**src/rtl/stepdown_fault_pkg.sv**
```systemverilog
// Shared FSM state type, parameter defaults and helpers for the stepdown fault receiver.
package stepdown_fault_pkg;

  typedef enum logic [1:0] {
    ST_IDLE    = 2'd0,
    ST_QUAL    = 2'd1,
    ST_LATCHED = 2'd2,
    ST_RECOVER = 2'd3
  } fault_state_e;

  localparam int unsigned DEB_CYC_DEF = 8;
  localparam int unsigned REC_CYC_DEF = 16;
  localparam int unsigned FLT_CNT_W   = 8;

  localparam logic [FLT_CNT_W-1:0] FLT_CNT_MAX = '1;

  // Event counter increment that sticks at full scale.
  function automatic logic [FLT_CNT_W-1:0] flt_cnt_sat_inc(input logic [FLT_CNT_W-1:0] v);
    return (v == FLT_CNT_MAX) ? v : v + FLT_CNT_W'(1);
  endfunction

endpackage

```
**src/rtl/celsync2.sv**
```systemverilog
// Two-flop synchronizer for one asynchronous level; both flops reset to 0.
module celsync2 (
  input  logic clk,
  input  logic rst_n,
  input  logic d_i,
  output logic q_o
);

  logic meta_q;
  logic sync_q;

  always_ff @(posedge clk or negedge rst_n) begin
    if (!rst_n) begin
      meta_q <= 1'b0;
      sync_q <= 1'b0;
    end else begin
      meta_q <= d_i;
      sync_q <= meta_q;
    end
  end

  assign q_o = sync_q;

endmodule

```
**src/rtl/stepdown_fault_rx.sv**
```systemverilog
// Debounced fault latch with controller clear and timed recovery for the stepdown converter.
// Define STEPDOWN_FAULT_RX_AUTORETRY_EN to leave LATCHED as soon as the fault line is clean.
module stepdown_fault_rx
  import stepdown_fault_pkg::*;
#(
  parameter int unsigned DEB_CYC = DEB_CYC_DEF,
  parameter int unsigned REC_CYC = REC_CYC_DEF,
  parameter int unsigned CNT_W   = 5
) (
  input  logic       CELCLK,
  input  logic       CELRSTN,
  input  logic       CELV,
  input  logic       CELG,
  input  logic       SUB,
  input  logic       fault_n,
  input  logic       clr_req,
  output logic       shdn,
  output logic       flt_flag,
  output logic       clr_ack,
  output logic [7:0] flt_cnt,
  output logic [1:0] state
);

  localparam logic [CNT_W-1:0] DEB_LAST = CNT_W'(DEB_CYC - 1);
  localparam logic [CNT_W-1:0] REC_LAST = CNT_W'(REC_CYC - 1);

  fault_state_e         state_q, state_d;
  logic [CNT_W-1:0]     cnt_q, cnt_d;
  logic                 shdn_q, shdn_d;
  logic                 flag_q, flag_d;
  logic                 ack_q, ack_d;
  logic [FLT_CNT_W-1:0] flt_cnt_q, flt_cnt_d;
  logic                 fault_s;
  logic                 unused_supplies;

  assign unused_supplies = ^{CELV, CELG, SUB};

  // Synchronize the inverted line so the flops' reset value reads as "no fault".
  celsync2 u_sync (
    .clk   (CELCLK),
    .rst_n (CELRSTN),
    .d_i   (~fault_n),
    .q_o   (fault_s)
  );

  always_ff @(posedge CELCLK or negedge CELRSTN) begin
    if (!CELRSTN) begin
      state_q   <= ST_IDLE;
      cnt_q     <= '0;
      shdn_q    <= 1'b0;
      flag_q    <= 1'b0;
      ack_q     <= 1'b0;
      flt_cnt_q <= '0;
    end else begin
      state_q   <= state_d;
      cnt_q     <= cnt_d;
      shdn_q    <= shdn_d;
      flag_q    <= flag_d;
      ack_q     <= ack_d;
      flt_cnt_q <= flt_cnt_d;
    end
  end

  // Next-state logic; the one counter serves debounce in QUAL and clean-time in RECOVER.
  always_comb begin
    state_d   = state_q;
    cnt_d     = cnt_q;
    shdn_d    = shdn_q;
    flag_d    = flag_q;
    ack_d     = 1'b0;
    flt_cnt_d = flt_cnt_q;
    unique case (state_q)
      ST_IDLE: begin
        if (fault_s) begin
          state_d = ST_QUAL;
          cnt_d   = CNT_W'(1);
        end else begin
          cnt_d = '0;
        end
      end
      ST_QUAL: begin
        if (!fault_s) begin
          state_d = ST_IDLE;
          cnt_d   = '0;
        end else if (cnt_q == DEB_LAST) begin
          state_d   = ST_LATCHED;
          cnt_d     = '0;
          shdn_d    = 1'b1;
          flag_d    = 1'b1;
          flt_cnt_d = flt_cnt_sat_inc(flt_cnt_q);
        end else begin
          cnt_d = cnt_q + CNT_W'(1);
        end
      end
      ST_LATCHED: begin
        cnt_d = '0;
`ifdef STEPDOWN_FAULT_RX_AUTORETRY_EN
        if (!fault_s) begin
          state_d = ST_RECOVER;
          ack_d   = clr_req;
        end
`else
        if (!fault_s && clr_req) begin
          state_d = ST_RECOVER;
          ack_d   = 1'b1;
        end
`endif
      end
      ST_RECOVER: begin
        if (fault_s) begin
          state_d = ST_LATCHED;
          cnt_d   = '0;
        end else if (cnt_q == REC_LAST) begin
          state_d = ST_IDLE;
          cnt_d   = '0;
          shdn_d  = 1'b0;
          flag_d  = 1'b0;
        end else begin
          cnt_d = cnt_q + CNT_W'(1);
        end
      end
      default: begin
        state_d = ST_IDLE;
        cnt_d   = '0;
      end
    endcase
  end

  assign shdn     = shdn_q;
  assign flt_flag = flag_q;
  assign clr_ack  = ack_q;
  assign flt_cnt  = flt_cnt_q;
  assign state    = state_q;

endmodule
```
**config.mk**
```make
export PLATFORM = asap7
export DESIGN_NAME = stepdown_fault_rx
export DESIGN_NICKNAME = d
export VERILOG_FILES = /design/src/rtl/stepdown_fault_pkg.sv /design/src/rtl/celsync2.sv /design/src/rtl/stepdown_fault_rx.sv
export SDC_FILE = /design/constraint.sdc
export NUM_CORES = 1
export LEC_CHECK = 0
export CAP_MARGIN = 10
export CORE_UTILIZATION = 59
export CORNER = BC
export DETAILED_ROUTE_END_ITERATION = 10
export DONT_BUFFER_PORTS = 1
export GPL_TIMING_DRIVEN = 0
export PLACE_DENSITY = 0.86
export SYNTH_ARGS = -nofsm -noshare
export SYNTH_HDL_FRONTEND = slang
export SYNTH_HIERARCHICAL = 1
export SYNTH_MINIMUM_KEEP_SIZE = 0
export SYNTH_SLANG_ARGS = --single-unit
```
**constraint.sdc**
```tcl
# times in ps, capacitances in fF
create_clock -name CELCLK -period 490 [get_ports CELCLK]
set_input_delay 49 -clock CELCLK [delete_from_list [all_inputs] [get_ports CELCLK]]
set_output_delay 49 -clock CELCLK [all_outputs]
set_load 5 [all_outputs]
```
==> results.md, run 1 <==
* Status: completed
* Drt via density at 5.656
* TritonCTS clock tree: done
* Worst reg2reg setup slack at 288 ps
* WS Path Type: reg2reg
* Crit path setup slack, layout at 287.6 ps
* Fmax at 4941 MHz
* Setup Buffers After CTS at 0
* Inserted Clock Buffers at 3
* Critical Path AT at 223 ps
* Setup TNS at 0 ps
* R2R depth at 5
* Die Wd at 6.993 um
* Cells after Synth at 102
* Largest net degree at the start of global routing at 20
* Worst Tran Pin Value at 58.45 ps
* RSZ-0062 raised after global routing: false
* # rows at 18
* DR WL/cell at 1.281 um
* Bufs on Longest Clock Path at 2
* Syn Area/Cell at 0.1442 um2
* Area growth syn-to-layout at 14.67%
* Clock Sink Count at 19
* Worst setup SP type: register
* Hpwl dp at 163.4 um
* Synth top area cells: DFFASRHQNx1 49%, INVx1 5.1%, NOR2x1 4.2%
* Antenna-violating nets left at 0
* First DRT Iteration DRCs at 30
* DIE HEIGHT at 6.993 um
* Fin Clk Skew at 3.634 ps
* Total iterations of the first detailed-routing run at 2
* Top cell type's share of synthesized area at 48.96%
* M2 wire length at 70 um
* H-tree depth at 1
* Ant diodes at 0
* Fin crit period at 202.4 ps
* Vias in the first global route at 857
* CP Capture Type: register
* Die area at 48.90 um2
* Top Ports at 20
* Slew margin rel. at 81.73%
* M4 wire len at 16 um
* Max_cap viols at 0
* Hold Path Class: in2reg
* Crit share post-route at 41.30%
* Synth warn at 33
* Initial Util at 61.60%
* Most frequent cells in the layout: 19 x DFFASRHQNx1, 19 x TIEHIx1, 17 x INVx1
* Fin. Hold Viols at 0
* Yosys reg bits at 19
* Hold endpoint: u_sync/meta_q
* Final Max Tran Viols at 0
* GPL Wtd Cong at 0.5217
* DR WL M3 at 109 um
* Pwr dens at 4371 nW/um2
* R2R Path Start: cnt_q[0]
* Setup Viol. Count Final at 0
* Register area share after synthesis at 48.96%
* Vias at 905
* VDD IR max at 2493 uV
* IO Port Bufs at 0
* Mapped cell area at 14.71 um2
* Leading area contributor after synthesis: DFFASRHQNx1
* Worst Hold Path Cells at 1
* Pleak at 7.836 nW
* Post-cts gate resize count at 0
* Yosys cell types at 25
* CTS clk-pin slew, worst paths at 22 ps
* Core area at 23.88 um2
* CTS root buf: BUFx2
* Critical Path Fanout Max at 9
* Worst EP required at 511 ps
* Drc violations at 0
* # nets final at 132
* Critical R2R Capture: flt_cnt[3]
* First-pass GRT wire length at 356 um
* Hold Path Origin: fault_n
* Pre-CTS WS at 290.6 ps
* Routed WL at 205 um
* Fraction of final layout cells with drive strength greater than 1 at 24.19%
* Gr usage total at 5.618%
* GR Overflow Total at 0
* Clock insertion delay at the later pin of the skew report at 34 ps
how the worst max path moves through the flow:
stage	from	endpoint	slack (ps)	depth (start not counted)
after floorplan	cnt_q[0]	flt_cnt[3]	299	5
after global placement	cnt_q[0]	flt_cnt[3]	293	5
after detailed placement	cnt_q[0]	flt_cnt[3]	291	5
after CTS	cnt_q[0]	flt_cnt[3]	288	5
after global routing	cnt_q[0]	flt_cnt[3]	282	5
final	cnt_q[0]	flt_cnt[3]	288	5
cells by family (layout without fill, tap and decap cells):
| family | Yosys count | count (layout) | share of synthesized area (%) |
|---|---|---|---|
| buf+inv | 25 | 30 | 9.514 |
| compound gates | 18 | 18 | 13.48 |
| simple gates | 33 | 33 | 21.70 |
| flops | 19 | 19 | 48.96 |
| xor+xnor | 5 | 5 | 5.748 |
| other cells | 2 | 19 | 0.5946 |
sequential cells by signal, indices dropped and copies added, names as in the netlist:
name,count
u_sync/q_o,1
flt_cnt,8
flt_flag,1
cnt_q,5
u_sync/meta_q,1
state,2
clr_ack,1
critical path: stages (launching register included):
cell and delay, ps:
DFFASRHQNx1 55, OR3x1 28, BUFx6f 16, OR4x2 40
OR5x1 39, XNOR2x1 11
what timing repair did:
| item | CTS | global route |
|---|---|---|
| setup endpoints to repair | 0 | 0 |
| endpoints found under the hold margin | 19 | 0 |
| hold buffers | 1 | 0 |
through the flow:
step / cells / area, um2 / hold slack [ps] / total power (W) / util (%)
floorplan: 119 / 15.45 / 32.10 / 0.00004509 / -
global placement: 155 / 16.50 / 32.45 / 0.00004535 / 69.11
detailed placement: 155 / 16.50 / 32.46 / 0.00004546 / 69.11
CTS: 160 / 16.87 / 4.705 / 0.00007424 / 70.63
global route: 160 / 16.87 / 2.875 / 0.00007633 / 70.63
finish: 160 / 16.87 / 5.196 / 0.00007374 / 70.63
synth_stat cells:
library cell	n
DFFASRHQNx1	19
INVx1	17
NOR2x1	7
BUFx2	5
OR3x1	5
AO21x1	4
OA21x2	4
OAI21x1	4
OR4x2	4
AOI21x1	3
NAND2x1	3
OR2x2	3
OR4x1	3
XNOR2x1	3
AND2x2	2
AND3x1	2
AO32x1	2
INVx3	2
OR3x4	2
OR5x1	2
TIEHIx1	2
AOI211x1	1
BUFx6f	1
XNOR2x2	1
XOR2x2	1
metal layers:
metal / global-route usage, % / share of wire (%)
M7: 0 / 0
M6: 0 / 0
M5: 2.412 / 4.9
M4: 2.106 / 7.8
M3: 11.95 / 53
M2: 10.97 / 34
area by class of cell:
| cell class | count | area [um2] |
|---|---|---|
| buffer | 6 | 0.5103 |
| clock buffer | 4 | 0.2916 |
| fill | 133 | 7.013 |
| inverter | 19 | 0.8894 |
| multi-input combinational | 56 | 6.022 |
| sequential | 19 | 7.203 |
| tap | 36 | 1.050 |
| tie | 19 | 0.8311 |
| timing repair buffer | 1 | 0.07290 |
where the power goes:
part	switching (W)	total, W	internal [W]
Sequential	0.000000739	0.0000379	0.0000371
Combinational	0.00000541	0.00000764	0.00000222
Clock	0.0000173	0.0000282	0.0000109
Power figures use the tool's default switching activity.
==> inputs of run 2 (changes only) <==
CORE_UTILIZATION = 55   (was 59)
PLACE_DENSITY = 0.85   (was 0.86)
clock period = 174 ps   (was 490 ps; I/O delays follow)
==> run 2 against run 1 <==
Net effect:
- maximum frequency up 17%
- clock skew is 1.3 ps lower
- design area increased by 7.8%
- wire length up 15%
- global-route usage grew 0.41 points
- non-clock buffer count increased by 16
- core utilization grew 2.3 points
- sequential share of layout area decreased by 3.1 points
- sequential power grew to 2.8 times the previous value
- largest power group unchanged
==> results.md, run 2 (same netlist as run 1, synthesis figures left out) <==
* Top Ports at 20 (unchanged)
* Total iterations of the first detailed-routing run at 3 (+1)
* CTS root buf: BUFx2
* Fin Clk Skew at 2.360 ps (-1.275 ps)
* Layout fillers at 142 (+6.8%)
* Die area at 51.42 um2 (+5.2%)
* Max_cap viols at 0 (unchanged)
* Clock insertion delay at the later pin of the skew report at 33 ps (about the same)
* CTS clk-pin slew, worst paths at 23 ps (about the same)
* Inserted Clock Buffers at 3 (unchanged)
* DR WL/cell at 1.341 um (+4.7%)
* Max reg flops at 8 (unchanged)
* Critical Path Fanout Max at 6 (-3)
* Pwr dens at 11710 nW/um2 (+170%)
* GPL Wtd Cong at 0.5137 (-1.5%)
* Hpwl dp at 168.8 um (+3.3%)
* Power Total at 0.0002128 W (+190%)
* Fraction of final layout cells with drive strength greater than 1 at 33.57% (+9.4 points)
* Bufs on Longest Clock Path at 2 (unchanged)
* Slowest stage delay, CP at 46 ps (-9 ps)
* FF/Latch Area at 7.203 um2 (unchanged)
* Setup TNS at 0 ps (unchanged)
* # nets final at 148 (+12%)
* Crit share post-route at 99.46% (+58 points)
* DR WL M3 at 129 um (+18%)
* M2 wire length at 74 um (+5.7%)
* # rows at 18 (unchanged)
* Core area at 24.93 um2 (+4.4%)
* Drt via density at 5.580 (-1.4%)
* CP Capture Type: register
* Ant diodes at 0 (unchanged)
* Die Wd at 7.171 um (+2.5%)
* Worst EP required at 194 ps (-317 ps)
* Fin crit period at 173.1 ps (-29.32 ps)
* Clock Sink Count at 19 (unchanged)
* Worst setup SP type: register
* IO Port Bufs at 0 (unchanged)
* Critical Path AT at 193 ps (-30 ps)
* Fmax at 5778 MHz (+17%)
* Setup Viol. Count Final at 0 (unchanged)
* Multi-input gate area at 6.080 um2 (+0.97%)
* Slew margin rel. at 80.91% (-0.83 points)
* Antenna-violating nets left at 0 (unchanged)
* Worst Tran Pin Value at 61.10 ps (+2.649 ps)
* Gr usage total at 6.028% (+0.41 points)
* Hold Path Class: in2reg
* Vias at 982 (+8.5%)
* WS Path Type: reg2reg
* Routed WL at 236 um (+15%)
* CP max-delay cell: DFFASRHQNx1
* VDD IR max at 5278 uV (+110%)
* Fin cells at 176 (+10%)
* M4 wire len at 20 um (+25%)
* RSZ-0062 raised after global routing: true
* Placement Cell Area at 16.50 um2 (unchanged)
* DIE HEIGHT at 7.171 um (+2.5%)
* Drc violations at 0 (unchanged)
* Worst hold margin at 2.875 ps (-2.321 ps)
* Critical path, cell by cell: OR3x1 > OR4x2 > OR3x4 > XNOR2x1
* Post-Place Cells at 155 (unchanged)
* First-pass GRT wire length at 399 um (+12%)
* GR Overflow Total at 0 (unchanged)
* TritonCTS clock tree: done
* Largest net degree at the start of global routing at 20 (unchanged)
* H-tree depth at 1 (unchanged)
* Final Max Tran Viols at 0 (unchanged)
* Status: completed
* Most frequent cells in the layout: 19 x DFFASRHQNx1, 19 x TIEHIx1, 17 x INVx1
* Area growth syn-to-layout at 23.59%
* First DRT Iteration DRCs at 57 (+90%)
* Fin. Hold Viols at 0 (unchanged)
* Initial Util at 59.00% (-2.6 points)
* Vias in the first global route at 951 (+11%)
* Design Area, Final at 18.18 um2 (+7.8%)
* Pleak at 9.399 nW (+20%)
## run 2: cell types whose count changed in the layout (fill, tap and decap cells not counted), sizes merged
cell / previous run / this run
BUF: 11 / 27
## run 2: through the flow
step	utilization, %	setup WS (ps)
finish	72.92	0.9373
global route	72.92	-3.277
CTS	71.52	-11.20
detailed placement	66.20	-19.39
global placement	66.20	-17.62
floorplan	-	-11.62
## run 2: per-layer routing
layer	vias up	share of wire, %	global-route usage, %
M3	47	55	13.08
M7	-	0	0
M6	0	0	0
M1	382	-	-
M2	541	31	11.61
M5	0	4.7	2.113
M4	12	8.5	2.564
## run 2: power by group
group | switching (W) | internal [W] | total [W]
Clock | 0.0000485 | 0.0000308 | 0.0000792
Combinational | 0.0000175 | 0.0000102 | 0.0000276
Sequential | 0.00000148 | 0.000104 | 0.000106
## run 2: critical path: cells and delay by family (launching register included)
kind / cells / cell delay, ps
AND/OR/NAND/NOR: 3 / 102
XOR/XNOR: 1 / 10
flip-flops: 1 / 46
## run 2: what timing repair did
| action | 4_1_cts | 5_1_grt |
|---|---|---|
| pin swaps | 5 | 4 |
| resized for setup | 0 | 3 |
| endpoints found under the setup margin | 7 | 9 |
| setup buffers | 6 | 3 |
| hold buffers | 7 | 2 |
| endpoints found under the hold margin | 21 | 6 |
## run 2: worst paths after layout
check / endpoint / depth (start not counted) / slack, ps / startpoint
worst max-delay path: flt_cnt[1] / 4 / 0.9 / cnt_q[2]
worst max register to register: flt_cnt[1] / 4 / 0.9 / cnt_q[2]
max in group asynchronous: state[1] / 3 / 148 / CELRSTN
min in group asynchronous: cnt_q[0] / 3 / 11 / CELRSTN
worst min register to register: u_sync/q_o / 1 / 36 / u_sync/meta_q
worst min-delay path: clr_ack / 3 / 3 / clr_req
## run 2: cell type report
type                       instances  area share (%)
sequential                        19           39.61
multi-input combinational         56           33.44
timing repair buffer              18           7.939
tap                               36           5.774
inverter                          19           4.892
tie                               19           4.571
buffer                             5           2.165
clock buffer                       4           1.604
==> inputs of run 3 (changes only) <==
--- a/config.mk
+++ b/config.mk
@@ -7,10 +7,10 @@
 export LEC_CHECK = 0
 export CAP_MARGIN = 10
-export CORE_UTILIZATION = 55
+export CORE_UTILIZATION = 43
 export CORNER = BC
 export DETAILED_ROUTE_END_ITERATION = 10
 export DONT_BUFFER_PORTS = 1
 export GPL_TIMING_DRIVEN = 0
-export PLACE_DENSITY = 0.85
+export PLACE_DENSITY = 0.71
 export SYNTH_ARGS = -nofsm -noshare
 export SYNTH_HDL_FRONTEND = slang
==> constraint.sdc (replaced) <==
# times in ps, capacitances in fF
create_clock -name CELCLK -period 174 [get_ports CELCLK]
set_input_delay 52.2 -clock CELCLK [delete_from_list [all_inputs] [get_ports CELCLK]]
set_output_delay 52.2 -clock CELCLK [all_outputs]
set_load 5 [all_outputs]
==> run 3 against run 2 <==
Net effect:
- global-route usage decreased by 1.0 points
- clock-buffer cell count unchanged
- maximum frequency grew 1.0%
- setup slack gained 1.8 ps
- via count shrank 3.7%
- die area grew 20%
- critical path depth is the same
- critical path type unchanged
==> results.md, run 3 (same netlist as run 1, synthesis figures left out) <==
* DIE HEIGHT at 7.849 um (+9.5%)
* Critical Path Fanout Max at 5 (-1)
* WS Path Type: reg2reg
* CP delay by family, top: simple AND/OR/NAND/NOR gates
* Drt via density at 5.375 (-3.7%)
* # nets final at 142 (-4.1%)
* Hold Path Origin: fault_n
* First-pass GRT wire length at 390 um (-2.3%)
* Die Wd at 7.849 um (+9.5%)
* Status: completed
* Largest net degree at the start of global routing at 20 (unchanged)
* GR Overflow Total at 0 (unchanged)
* Fin crit period at 171.3 ps (-1.765 ps)
* Worst setup SP type: register
* Max_cap viols at 0 (unchanged)
* GPL Wtd Cong at 0.5377 (+4.7%)
* Final Max Tran Viols at 0 (unchanged)
* Worst reg2reg setup slack at 3 ps (+2 ps)
* Int Pwr at 0.0001426 W (-1.9%)
* Slew margin rel. at 81.74% (+0.84 points)
* Vias at 946 (-3.7%)
* Die area at 61.61 um2 (+20%)
* Hold Path Class: in2reg
* Clock insertion delay at the later pin of the skew report at 33 ps (about the same)
* Clock Sink Count at 19 (unchanged)
* Ant diodes at 0 (unchanged)
* Sw Share at 31.93% (+0.26 points)
* Total iterations of the first detailed-routing run at 2 (-1)
* Crit share post-route at 98.45% (-1.0 points)
* Fin cells at 176 (unchanged)
* CP Capture Type: register
* Critical Path AT at 192 ps (about the same)
* Bufs on Longest Clock Path at 2 (unchanged)
* TritonCTS clock tree: done
* # rows at 21 (+3)
* Multi-input gate area at 6.036 um2 (-0.72%)
* Critical path, cell by cell: OR3x2 > OR4x2 > OR3x4 > XNOR2x1
* IO Port Bufs at 0 (unchanged)
* R2R depth at 4 (unchanged)
* DR WL/cell at 1.307 um (-2.5%)
* Hold endpoint: u_sync/meta_q
* Most frequent cells in the layout: 19 x DFFASRHQNx1, 19 x TIEHIx1, 13 x INVx1, 13 x BUFx3
* Design Area, Final at 18.04 um2 (-0.80%)
* Switching pwr at 0.00006690 W (-0.73%)
* Vias in the first global route at 911 (-4.2%)
* Worst path bufs/invs at 0 (unchanged)
* Hpwl dp at 166.6 um (-1.3%)
* First DRT Iteration DRCs at 17 (-70%)
* H-tree depth at 1 (unchanged)
* Layout fillers at 185 (+30%)
* CP max-delay cell: DFFASRHQNx1
* Pleak at 9.580 nW (+1.9%)
* Post-Place Cells at 161 (+3.9%)
* Setup Viol. Count Final at 0 (unchanged)
* Inserted Clock Buffers at 3 (unchanged)
* Critical R2R Capture: flt_cnt[1]
* Fin Clk Skew at 3.021 ps (+0.6610 ps)
* Worst EP required at 195 ps (about the same)
* Worst Tran Pin Value at 58.42 ps (-2.686 ps)
* Core area at 32.76 um2 (+31%)
* Area growth syn-to-layout at 22.60%
* Max reg flops at 8 (unchanged)
* Gr usage total at 5.010% (-1.0 points)
* Worst Hold Path Cells at 1 (-2)
* Flop pwr share at 50.6% (+0.8 points)
* Drc violations at 0 (unchanged)
* Fmax at 5838 MHz (+1.0%)
* VDD IR max at 7085 uV (+34%)
* RSZ-0062 raised after global routing: true
* Initial Util at 44.90% (-14 points)
* FF/Latch Area at 7.203 um2 (unchanged)
* Antenna-violating nets left at 0 (unchanged)
* Pwr dens at 11620 nW/um2 (-0.74%)
* Top Ports at 20 (unchanged)
* CTS root buf: BUFx2
* Clock group share of total power at 38.0% (+0.8 points)
* Placement Cell Area at 16.68 um2 (+1.1%)
* Power Total at 0.0002096 W (-1.5%)
* Fin. Hold Viols at 0 (unchanged)
* CTS clk-pin slew, worst paths at 22 ps (about the same)
* Slowest stage delay, CP at 47 ps (about the same)
* Routed WL at 230 um (-2.5%)
* R2R Path Start: cnt_q[0]
* Logic pwr share at 11.4% (-1.6 points)
* Fraction of final layout cells with drive strength greater than 1 at 33.58% (about the same)
-- run 3: how the worst max path moves through the flow --
stage,start,to,slack [ps],depth (start not counted)
floorplan,cnt_q[0],flt_cnt[1],-12,5
global placement,cnt_q[0],flt_cnt[1],-18,5
detailed placement,cnt_q[0],flt_cnt[1],-19,5
CTS,cnt_q[2],flt_cnt[1],-11,5
global route,cnt_q[0],flt_cnt[3],-3,4
finish,cnt_q[0],flt_cnt[1],3,4
-- run 3: per-layer routing --
| metal | track usage [%] | share of wire (%) | routed length (um) |
|---|---|---|---|
| M5 | 1.945 | 4.3 | 10 |
| M2 | 9.859 | 33 | 77 |
| M4 | 1.875 | 7.4 | 17 |
| M6 | 0 | 0 | 0 |
| M3 | 10.85 | 54 | 124 |
| M7 | 0 | 0 | 0 |
-- run 3: timing repair --
action                                  4_1_cts  5_1_grt
endpoints found under the setup margin       10       14
gates resized for setup                       2        8
hold buffers                                  1        0
pin swaps                                     4        5
setup buffers                                 9        2
endpoints found under the hold margin        19        0
-- run 3: final cells by class --
class / instances / share of cell area, %
tie: 19 / 4.608
inverter: 19 / 5.255
timing repair buffer: 12 / 5.740
clock buffer: 4 / 1.617
buffer: 5 / 2.587
tap: 42 / 6.791
sequential: 19 / 39.94
multi-input combinational: 56 / 33.47
-- run 3: stage by stage --
step / setup TNS, ps / worst slack, ps / hold slack, ps / utilization (%)
after floorplan: -42.54 / -11.62 / 34.25 / -
final: 0 / 2.702 / 8.464 / 55.05
after detailed placement: -90.34 / -19.41 / 34.93 / 50.91
after global routing: -7.223 / -2.789 / 6.488 / 55.05
after CTS: -55.66 / -11.09 / 7.918 / 54.52
after global placement: -80.57 / -18.04 / 34.66 / 50.91
-- run 3: power by group through the flow --
stage | combinational, W | clock (W) | sequential (W)
floorplan | 0.0000172 | 0 | 0.000110
global placement | 0.0000178 | 0 | 0.000110
detailed placement | 0.0000180 | 0 | 0.000110
CTS | 0.0000235 | 0.0000811 | 0.000106
global route | 0.0000253 | 0.0000851 | 0.000106
finish | 0.0000239 | 0.0000797 | 0.000106
